[src/rtl/fifo_reader_pkg.sv]
// Shared widths, buffer depth and FSM state encoding for the fifo_reader block.
package fifo_reader_pkg;

  localparam int DATA_W    = 8;
  localparam int BUF_DEPTH = 2;
  localparam int CNT_W     = 16;
  localparam int OCC_W     = $clog2(BUF_DEPTH + 1);

  typedef enum logic [1:0] {
    IDLE,
    ACTIVE,
    DRAIN
  } state_t;

endpackage

[src/rtl/fifo_reader_skid.sv]
// Two-entry output buffer: head drives the stream, tail absorbs a capture while the head stalls.
module fifo_reader_skid
  import fifo_reader_pkg::*;
(
  input  logic              clk,
  input  logic              rst,
  input  logic              push,
  input  logic [DATA_W-1:0] din,
  output logic              m_valid,
  input  logic              m_ready,
  output logic [DATA_W-1:0] m_data,
  output logic [OCC_W-1:0]  occ
);

  localparam logic [OCC_W-1:0] FULL = OCC_W'(BUF_DEPTH);

  logic [DATA_W-1:0] head;
  logic [DATA_W-1:0] tail;
  logic              pop;

  assign m_valid = (occ != '0);
  assign m_data  = head;
  assign pop     = m_valid & m_ready;

  always_ff @(posedge clk) begin
    if (rst) begin
      occ  <= '0;
      head <= '0;
      tail <= '0;
    end else begin
      case ({push, pop})
        2'b10: begin
          if (occ != FULL) begin
            if (occ == '0) head <= din;
            else           tail <= din;
            occ <= occ + 1'b1;
          end
        end
        2'b01: begin
          head <= tail;
          occ  <= occ - 1'b1;
        end
        2'b11: begin
          // Occupancy is unchanged; the new byte lands behind whatever remains.
          if (occ == FULL) begin
            head <= tail;
            tail <= din;
          end else begin
            head <= din;
          end
        end
        default: ;
      endcase
    end
  end

endmodule

[src/rtl/fifo_reader.sv]
// Drains an upstream FIFO into a valid/ready byte stream with read-issue flow control.
// Define FIFO_READER_PARITY_EN to add the m_parity output (XOR of m_data).
module fifo_reader
  import fifo_reader_pkg::*;
(
  input  logic              clk,
  input  logic              rst,
  input  logic              en,
  input  logic              fifo_empty,
  input  logic [DATA_W-1:0] fifo_dout,
  output logic              fifo_rd,
  output logic              m_valid,
  input  logic              m_ready,
  output logic [DATA_W-1:0] m_data,
  output logic              busy,
  output logic [CNT_W-1:0]  pop_count
`ifdef FIFO_READER_PARITY_EN
  ,
  output logic              m_parity
`endif
);

  state_t           state;
  state_t           state_nxt;
  logic             inflight;
  logic [OCC_W-1:0] occ;
  logic             pop;
  logic [OCC_W:0]   committed;

  assign pop = m_valid & m_ready;

  // The byte leaving this cycle is not counted, so a free-flowing stream reads every cycle.
  assign committed = {1'b0, occ} - {{OCC_W{1'b0}}, pop} + {{OCC_W{1'b0}}, inflight};

  assign fifo_rd = ~rst & en & ~fifo_empty & (state == ACTIVE)
                 & (committed < (OCC_W + 1)'(BUF_DEPTH));

  assign busy = inflight | (occ != '0);

  always_ff @(posedge clk) begin
    if (rst) begin
      state     <= IDLE;
      inflight  <= 1'b0;
      pop_count <= '0;
    end else begin
      state    <= state_nxt;
      inflight <= fifo_rd;
      if (fifo_rd) pop_count <= pop_count + 1'b1;
    end
  end

  always_comb begin
    state_nxt = state;
    case (state)
      IDLE:    if (en) state_nxt = ACTIVE;
      ACTIVE:  if (!en) state_nxt = DRAIN;
      DRAIN: begin
        if (en)                           state_nxt = ACTIVE;
        else if (!inflight && occ == '0)  state_nxt = IDLE;
      end
      default: state_nxt = IDLE;
    endcase
  end

  fifo_reader_skid u_skid (
    .clk     (clk),
    .rst     (rst),
    .push    (inflight),
    .din     (fifo_dout),
    .m_valid (m_valid),
    .m_ready (m_ready),
    .m_data  (m_data),
    .occ     (occ)
  );

`ifdef FIFO_READER_PARITY_EN
  assign m_parity = ^m_data;
`endif

endmodule
[config.mk]
export PLATFORM = asap7
export DESIGN_NAME = fifo_reader
export DESIGN_NICKNAME = d
export VERILOG_FILES = /design/src/rtl/fifo_reader_pkg.sv /design/src/rtl/fifo_reader_skid.sv /design/src/rtl/fifo_reader.sv
export SDC_FILE = /design/constraint.sdc
export NUM_CORES = 1
export LEC_CHECK = 0
export BUFFER_PORTS_ARGS = -buffer_cell BUFx2_ASAP7_75t_R
export CAP_MARGIN = 20
export CORE_UTILIZATION = 42
export CORNER = WC
export CTS_CLUSTER_DIAMETER = 10
export DETAILED_ROUTE_END_ITERATION = 10
export PLACE_DENSITY = 0.76
export SLEW_MARGIN = 20
export SYNTH_ARGS = -nofsm -noshare
export SYNTH_HDL_FRONTEND = slang
export SYNTH_SLANG_ARGS = --single-unit
[constraint.sdc]
# times in ps, capacitances in fF
create_clock -name clk -period 517 [get_ports clk]
set_input_delay 0 -clock clk [delete_from_list [all_inputs] [get_ports clk]]
set_output_delay 0 -clock clk [all_outputs]
set_load 0.5 [all_outputs]
; Word-level counts from Yosys, hierarchy flattened
; Cells that the tools add are included.
[totals]
out_inout_bits = 27
word_cells = 61
register_bits = 37
in_bits = 13
[classes]
n_lt_le_gt_ge = 1
bitwise = 8
reduce_logical = 12
eq_ne = 14
addsub = 5
muxes = 15
[op_table]
columns = op, count
row1 = 8-bit 2-to-1 mux, 6
row2 = 8-bit case mux with 3 select lines, 1
row3 = 16-bit by 1-bit adder with 16-bit output (second input constant), 1
row4 = 8-bit case mux with 2 select lines, 1
row5 = 2-bit 2-to-1 mux, 5
row6 = 2-bit inequality test (second input constant), 5
row7 = 2-bit equality test (second input constant), 4
row8 = 2-bit case mux with 3 select lines, 1
row9 = 3-bit AND reduction, 2
row10 = 2-bit nonzero test, 3
row11 = 1-bit bitwise AND, 5
row12 = 2-bit by 1-bit equality test with 1-bit output (second input constant), 2
row13 = 2-bit logical NOT, 2
row14 = 2-bit by 1-bit inequality test with 1-bit output (second input constant), 2
row15 = 2-bit case mux with 2 select lines, 1
row16 = 4-bit AND reduction, 1
row17 = 3-bit by 1-bit adder with 3-bit output, 1
row18 = 3-bit by 2-bit < comparator with 1-bit output (second input constant), 1
row19 = 3-bit inequality test (second input constant), 1
row20 = 3-bit nonzero test, 1
row21 = 2-bit by 1-bit subtractor with 3-bit output, 1
row22 = 2-bit by 1-bit adder with 2-bit output (second input constant), 1
row23 = 1-bit NOT, 2
row24 = 2-bit AND reduction, 1
row25 = other kinds (4), 4

; Depth between registers and ports, before layout
; Gate-level depths: netlist of the first run.
[depth]
depth_word = 6
ltp_mapped = 8
depth_no_buf = 5

; Hierarchy
; Synthesis of the first run repeated with hierarchy kept, for this count alone.
[hier_totals]
hier_cells = 225
area_unflattened_um2 = 28.183
[by_module_without_submodules]
columns = module, n_inst, cells_each, area_per_inst_um2
row1 = fifo_reader_skid, 1, 113, 14.507
row2 = fifo_reader, 1, 112, 13.676

; Worst setup path after synthesis of the first run
; OpenSTA, ideal clock, no wires.
[synth_timing]
kind = register to register
startpoint = register pop_count[0]
endpoint = register pop_count[9]
t_required_ps = 487.1
stages_incl_launch_ff = 7
arrival_ps = 446.5
path_slack_ps = 40.6
path_cell_list = DFFHQNx1 OR4x1 OR3x1 OR5x2 BUFx6f OR4x1 NAND2x2
[synth_via]
elab_chain_len = 1
[synth_lines]
columns = item, line_no
row1 = "start, declared", fifo_reader.sv:16  ; output logic [CNT_W-1:0] pop_count
row2 = "start signal, assigned", fifo_reader.sv:48  ; if (fifo_rd) pop_count <= pop_count + 1'b1;
row3 = 16-bit by 1-bit adder with 16-bit output, fifo_reader.sv:48
; Every way passes these cells.
; A chain may end at the register's enable or synchronous reset.

; Worst setup path after layout of the first run
[layout_timing]
startpoint = register pop_count[1]
endpoint = register pop_count[12]
; The elaborated chain is that of the path after synthesis.

==> impl_metrics.ini, run 1 <==
[run_status]
status = finished clean

[floorplan]
row_count = 30
num_io_pins = 40
die_area_sq_um = 105
die_x_microns = 10.3
start_util = 0.431
fp.coreArea_sq_um = 66.5
die_h_microns = 10.3

[pwr]
p_leak_nw = 489
p_per_area_nw_per_um2 = 3730
peakVddDrop_uv = 1340

[global_routing]
grt_pass1_vias = 1958
grt_overflow = 0
grt_max_degree = 30
grt_pass1_wl_microns = 794
grt.total_usage = 0.0591

[timing]
fin_crit_ps = 489
worst_pin_slew_ps = 202
hold_violations = 0
max_slew_margin = 0.370
finalSetupTns_ps = 0
slew_viol_final = 0
setup_viol = 0
fin_crit_sh = 0.946
fmax_mhz = 2040
clock_skew_ps = 8.14
rsz0062_at_grt = no

[critical_path]
worstReg2RegStart = pop_count[1]
worstSetupStartpointType = flop
worstPathArrival_ps = 548
worst-path-max-fanout = 14
cp-end-kind = flop
path_class = reg2reg
crit_required_ps = 576
startpoint = pop_count[1]

[routing]
drcViolationCount = 0
wl_m3_microns = 217
m4_length_microns = 65
wl_per_cell_microns = 1.38
antenna_left = 0
wirelength_m2_microns = 185
vias_per_cell = 5.86
wl_microns = 479
first_pass_iters = 4
drtIter0Drc = 52
routed-via-count = 2029

[logic_synthesis]
ys_ff_latch = 37
synth-simple-area-share = 0.228
ys_seq_area_frac = 0.377
synth_compound_area_frac = 0.212
synth_comb_area_leader = simple AND/OR/NAND/NOR gates
syn-num-nets = 252
synth_xor_area_frac = 0.0336
yosys_warnings = 1
synthAdderAreaFrac = 0
synth_cell_type_count = 28
netlist_area_sq_um = 28.7
syn_inst = 239
syn_area_per_cell_sq_um = 0.120

[cells_and_area]
fin_cells = 346
layout.cells.most_common = BUFx2
final_cell_mix = 72 x BUFx2, 41 x INVx1, 37 x DFFHQNx1
regArea_sq_um = 10.8
fillers = 363
diodes = 0
layout-drive-gt1-share = 0.500
multi_input_comb_area_sq_um = 13.6
area_growth_pct = 19.0
finalNetCount = 298

[place]
numPortBuffers = 39
hpwl_microns = 340
gp_congestion = 0.539
dp.cells = 312

[clocking]
cts-resized-gates = 0
holdBufCountCts = 24
cts_buffer_depth = 2
cts_inserted_buffers = 5
cts_sinks = 37
cts_tree = done
cts_setup_buffers = 0
clk_latency_ps = 79
h-tree-depth = 2
cts_root_buffer = BUFx2
clk_pin_slew_ps = 56

[hold_path]
worstHoldStart = fifo_empty
min_path_type = in2reg

[flow_run]
cap_violations = 0
## flip-flops by register name (all words and copies together), names as in the netlist
name,count
state,2
u_skid.m_data,8
pop_count,16
u_skid.occ,2
u_skid.tail,8
inflight,1
## Yosys cell counts (all sizes together)
cell    instances  share of area
AO21           11          0.034
AND3            5          0.015
INV            42          0.065
OA211          28           0.11
OAI22           1         0.0051
NOR2            7          0.021
AND2            7          0.021
AOI21           1         0.0041
OR5             3          0.013
OR3            12          0.037
DFFHQN         37           0.38
AOI211          2          0.012
XNOR2           6          0.034
OR2            15          0.048
BUF            30          0.084
OR4             7          0.026
NAND2          14          0.047
OA21            3          0.011
OAI21           8          0.033
## worst paths after layout
path,end,slack [ps],depth (start not counted)
hold reg to reg,pop_count[10],98,1
setup reg to reg,pop_count[12],28,5
hold / removal,inflight,2,4
setup / recovery,pop_count[12],28,5
## stage by stage
step / hold WS (ps) / utilization / worst slack [ps] / power (mW) / cell area (sq um)
2_1_floorplan: 10.2 / - / 40.6 / 0.0770 / 28.6
3_5_place_dp: 42.0 / 0.468 / 39.5 / 0.0787 / 31.1
3_3_place_gp: 41.7 / 0.468 / 46.2 / 0.0787 / 31.1
5_1_grt: 1.37 / 0.513 / 16.7 / 0.131 / 34.1
4_1_cts: 0.362 / 0.509 / 30.3 / 0.128 / 33.9
6_report: 2.08 / 0.513 / 27.7 / 0.127 / 34.1
## metal layers
layer,global-route usage,vias to the layer above,part of all wire
M7,0,-,0
M6,0,0,0
M5,0.0186,0,0.021
M4,0.0326,13,0.14
M3,0.112,113,0.45
M2,0.127,1042,0.39
M1,-,861,-
## cells by family after synthesis
family	Yosys count
buffers and inverters	72
AND/OR/NAND/NOR	70
AO/OA/AOI/OAI	54
flip-flops	37
XOR/XNOR	6
## report_power, final
group	internal (mW)	total [mW]	switching, mW	leakage [nW]
logic	0.00565	0.0104	0.00438	378
clock network	0.0263	0.0489	0.0225	17.6
registers	0.0673	0.0680	0.000633	93.7
total	0.0992	0.127	0.0276	489
## area by class of cell
| class | count | share of cell area |
|---|---|---|
| repair buffers | 69 | 0.150 |
| clock inverters | 1 | 0.00214 |
| clock buffers | 7 | 0.0269 |
| multi-input cells | 130 | 0.399 |
| inverters | 42 | 0.0543 |
| flip-flops and latches | 37 | 0.317 |
| well taps | 60 | 0.0513 |
## worst max-delay path, cell delays in order, from the launching register on
cell	delay, ps
DFFHQNx1	108
OR4x1	73
OR3x1	57
OR5x2	130
OR4x1	79
NAND2x2	19
Note: power is estimated with default switching activity, not from simulation.
==> run 2, diff against run 1 <==
--- a/config.mk
+++ b/config.mk
@@ -12,6 +12,7 @@
 export CTS_CLUSTER_DIAMETER = 10
 export DETAILED_ROUTE_END_ITERATION = 10
 export PLACE_DENSITY = 0.76
+export RECOVER_POWER = 100
 export SLEW_MARGIN = 20
 export SYNTH_ARGS = -nofsm -noshare
 export SYNTH_HDL_FRONTEND = slang
==> constraint.sdc (replaced) <==
# times in ps, capacitances in fF
create_clock -name clk -period 520 [get_ports clk]
set_input_delay 0 -clock clk [delete_from_list [all_inputs] [get_ports clk]]
set_output_delay 0 -clock clk [all_outputs]
set_load 0.5 [all_outputs]
==> impl_metrics.ini, run 2 (same netlist as run 1, synthesis figures left out) <==
[run_status]
status = finished clean

[place]
hpwl_microns = 350
dp.cells = 314
gp_congestion = 0.539
dp_slack_ps = 42.2
placed_area_sq_um = 31.3
numPortBuffers = 39

[global_routing]
grt.total_usage = 0.0604
grt_max_degree = 17
grt_pass1_vias = 1971
grt_pass1_wl_microns = 815
grt_overflow = 0

[critical_path]
worstRegToRegCells = 5
crit_required_ps = 579
r2r_slack_ps = 30
r2r-end = pop_count[9]
worst-path-max-fanout = 14
cp-end-kind = flop
path_class = reg2reg
worstReg2RegStart = pop_count[1]
worstSetupStartpointType = flop
worstPathArrival_ps = 549

[pwr]
p_leak_nw = 484
p_int_mw = 0.0942
pwr-share-seq = 0.556
clkPwrFrac = 0.359
peakVddDrop_uv = 1140
power.total_mw = 0.122
switching_share = 0.221
p_per_area_nw_per_um2 = 3580
power.share.combinational = 0.085
switchingPower_mw = 0.0269

[floorplan]
num_io_pins = 40
start_util = 0.431
fp.coreArea_sq_um = 66.5
die_h_microns = 10.3
die_x_microns = 10.3
row_count = 30
die_area_sq_um = 105

[routing]
wl_per_cell_microns = 1.42
vias_per_cell = 5.88
routed-via-count = 2042
drcViolationCount = 0
drtIter0Drc = 22
wl_microns = 494
first_pass_iters = 3
antenna_left = 0

[flow_run]
cap_violations = 0

[cells_and_area]
diodes = 0
finalNetCount = 299
fin_cells = 347
final_cell_mix = 75 x BUFx2, 42 x INVx1, 37 x DFFHQNx1
layout-drive-gt1-share = 0.498
layout.cells.most_common = BUFx2
area_growth_pct = 18.4
fin_area_sq_um = 33.9
final_util = 0.510
largest_reg_flops = 16
top_register = pop_count

[clocking]
cts_sinks = 37
cts_inserted_buffers = 5
h-tree-depth = 2
cts_buffer_depth = 2
cts_tree = done
cts_root_buffer = BUFx2
clk_latency_ps = 79
cts-resized-gates = 0
clk_pin_slew_ps = 55

[hold_path]
hold_depth = 4
hold_end = u_skid.tail[5]
min_path_type = in2reg
worstHoldStart = fifo_dout[5]

[timing]
clock_skew_ps = 7.26
fmax_mhz = 2040
hold_violations = 0
rsz0062_at_grt = no
finalSetupTns_ps = 0
holdWs_ps = 19.1
fin_crit_ps = 490
worst_pin_slew_ps = 203
max_slew_margin = 0.365
setup_viol = 0
slew_viol_final = 0
fin_crit_sh = 0.943
setup_ws_ps = 29.9
==> run 2: worst max-delay path by stage <==
| stage | startpoint | slack (ps) | cells after the start | end |
|---|---|---|---|---|
| final | pop_count[1] | 30 | 5 | pop_count[9] |
| after detailed placement | pop_count[1] | 42 | 5 | pop_count[9] |
| after CTS | pop_count[1] | 34 | 5 | pop_count[9] |
| after global placement | pop_count[1] | 49 | 5 | pop_count[9] |
| after floorplan | pop_count[0] | 44 | 6 | pop_count[9] |
| after global routing | pop_count[1] | 20 | 5 | pop_count[9] |
==> run 2: area by class of cell <==
cell class | count | area, sq um
clock buffer | 8 | 0.846
fill | 357 | 32.6
inverter | 42 | 1.84
multi-input combinational | 130 | 13.6
sequential | 37 | 10.8
tap | 60 | 1.75
timing repair buffer | 70 | 5.12
==> run 2: worst max-delay path, cell delays in order (launching register included) <==
cell and delay (ps):
DFFHQNx1 108, OR4x1 73, OR3x1 56, OR5x2 131
OR4x1 79, NAND2x2 19
==> run 2: power by group through the flow <==
stage | clock, mW | combinational (mW) | sequential (mW)
3_5_place_dp | 0 | 0.00803 | 0.0705
5_1_grt | 0.0460 | 0.0110 | 0.0677
4_1_cts | 0.0436 | 0.0104 | 0.0676
2_1_floorplan | 0 | 0.00614 | 0.0704
3_3_place_gp | 0 | 0.00775 | 0.0705
6_report | 0.0436 | 0.0104 | 0.0676
==> run 2: repair_timing <==
item,CTS,global route
setup buffers,0,0
hold buffers,24,1
endpoints found under the hold margin,24,1
==> run 2: routing by layer <==
metal | wire [microns] | track usage
M4 | 57 | 0.0307
M2 | 195 | 0.128
M7 | 0 | 0
M3 | 230 | 0.117
M5 | 11 | 0.0195
M6 | 0 | 0
==> run 3, diff against run 2 <==
--- a/config.mk
+++ b/config.mk
@@ -7,11 +7,11 @@
 export LEC_CHECK = 0
 export BUFFER_PORTS_ARGS = -buffer_cell BUFx2_ASAP7_75t_R
 export CAP_MARGIN = 20
-export CORE_UTILIZATION = 42
+export CORE_UTILIZATION = 43
 export CORNER = WC
 export CTS_CLUSTER_DIAMETER = 10
 export DETAILED_ROUTE_END_ITERATION = 10
-export PLACE_DENSITY = 0.76
+export PLACE_DENSITY = 0.77
 export RECOVER_POWER = 100
 export SLEW_MARGIN = 20
 export SYNTH_ARGS = -nofsm -noshare
==> constraint.sdc (replaced) <==
# times in ps, capacitances in fF
create_clock -name clk -period 480 [get_ports clk]
set_input_delay 0 -clock clk [delete_from_list [all_inputs] [get_ports clk]]
set_output_delay 0 -clock clk [all_outputs]
set_load 0.5 [all_outputs]
==> impl_metrics.ini, run 3 (same netlist as run 1, synthesis figures left out) <==
[timing]
rsz0062_at_grt = no
hold_violations = 0
setup_viol = 0
fmax_mhz = 2160
max_slew_margin = 0.679
slew_viol_final = 0
fin_crit_sh = 0.965
worst_pin_slew_ps = 103
finalSetupTns_ps = 0
fin_crit_ps = 463
clock_skew_ps = 6.29

[global_routing]
grt_max_degree = 30
grt_pass1_vias = 1895
grt_overflow = 0
grt.total_usage = 0.0601
grt_pass1_wl_microns = 787

[clocking]
clk_pin_slew_ps = 48
cts_inserted_buffers = 5
cts_tree = done
h-tree-depth = 2
clk_latency_ps = 77
cts_sinks = 37
cts_buffer_depth = 2
cts_root_buffer = BUFx2

[routing]
wl_m3_microns = 213
wl_microns = 475
m4_length_microns = 48
wirelength_m2_microns = 190
wl_per_cell_microns = 1.36
drcViolationCount = 0
antenna_left = 0
first_pass_iters = 3
drtIter0Drc = 49
routed-via-count = 2074
vias_per_cell = 5.96

[cells_and_area]
final_cell_mix = 77 x BUFx2, 42 x INVx1, 37 x DFFHQNx1
diodes = 0
layout-drive-gt1-share = 0.497
area_growth_pct = 18.7
finalNetCount = 303
fillers = 348
multi_input_comb_area_sq_um = 13.7
regArea_sq_um = 10.8
layout.cells.most_common = BUFx2
largest_reg_flops = 16
top_register = pop_count

[pwr]
power.total_mw = 0.119
peakVddDrop_uv = 997
p_per_area_nw_per_um2 = 3510
p_leak_nw = 486

[floorplan]
num_io_pins = 40
start_util = 0.452
die_h_microns = 10.2
fp.coreArea_sq_um = 63.4
die_area_sq_um = 103
die_x_microns = 10.2
row_count = 29

[critical_path]
cp_cell_sequence = OR4x1 -> OR3x1 -> OR5x1 -> OR4x1 -> NAND2x2
path_common_cell = OR4x1
path_buf_inv = 0
startpoint = pop_count[2]
worstSetupStartpointType = flop
path_delay_family = simple AND/OR/NAND/NOR gates
cpPeakStageDelay_ps = 115
cp.depth = 5
worstRegToRegCells = 5
worstReg2RegStart = pop_count[2]
path_class = reg2reg
slowest_stage = OR5x1
worst-path-max-fanout = 7
worstPathArrival_ps = 520
crit_required_ps = 537
cp-end-kind = flop

[place]
hpwl_microns = 329
gp_congestion = 0.540
numPortBuffers = 39

[hold_path]
hold_depth = 3
min_path_type = in2reg
worstHoldStart = m_ready

[run_status]
status = finished clean

[flow_run]
cap_violations = 0
## run 3: tightest hold or removal path: cells and delay by family
family                 cells  cell delay [ps]
AO/OA/AOI/OAI              2               67
buffers and inverters      1               41
## run 3: layer usage
layer | vias to the layer above | track usage | share of wire
M3 | 102 | 0.109 | 0.45
M2 | 1073 | 0.127 | 0.40
M5 | 0 | 0.0306 | 0.048
M7 | - | 0 | 0
M4 | 25 | 0.0298 | 0.10
M6 | 0 | 0 | 0
M1 | 874 | - | -
## run 3: path summary, 6_finish.rpt
path                   endpoint  slack [ps]
setup / recovery   pop_count[9]          17
hold / removal    u_skid.occ[1]           5
setup reg to reg   pop_count[9]          17
hold reg to reg   pop_count[10]          97
## run 3: report_power, final
part	internal [mW]	leakage, nW	total (mW)	switching [mW]
Sequential	0.0725	93.7	0.0732	0.000644
Combinational	0.00611	384	0.0112	0.00472
Clock	0.0129	7.54	0.0351	0.0222
Total	0.0914	485	0.119	0.0276
## run 3: cell type report
type / instances / share of cell area
inverter: 42 / 0.0540
tap: 58 / 0.0497
sequential: 37 / 0.317
multi-input combinational: 131 / 0.403
clock buffer: 7 / 0.0163
timing repair buffer: 73 / 0.160
## run 3: repair_timing
action                                 4_1_cts  5_1_grt
hold buffers                                23        0
setup buffers                                0        2
resized for setup                            0        0
setup endpoints to repair                    0        2
endpoints found under the hold margin       24        0
## run 3: stage by stage
stage                      util  instance area, sq um  setup slack [ps]  cells  hold slack (ps)
final                     0.536                  34.0              16.7    348             5.05
after floorplan               -                  28.6              3.60    239             10.2
after CTS                 0.528                  33.5              5.86    343             1.72
after detailed placement  0.493                  31.3              13.6    313             40.7
after global routing      0.536                  34.0              5.73    348             5.20
after global placement    0.493                  31.3              19.2    313             38.6
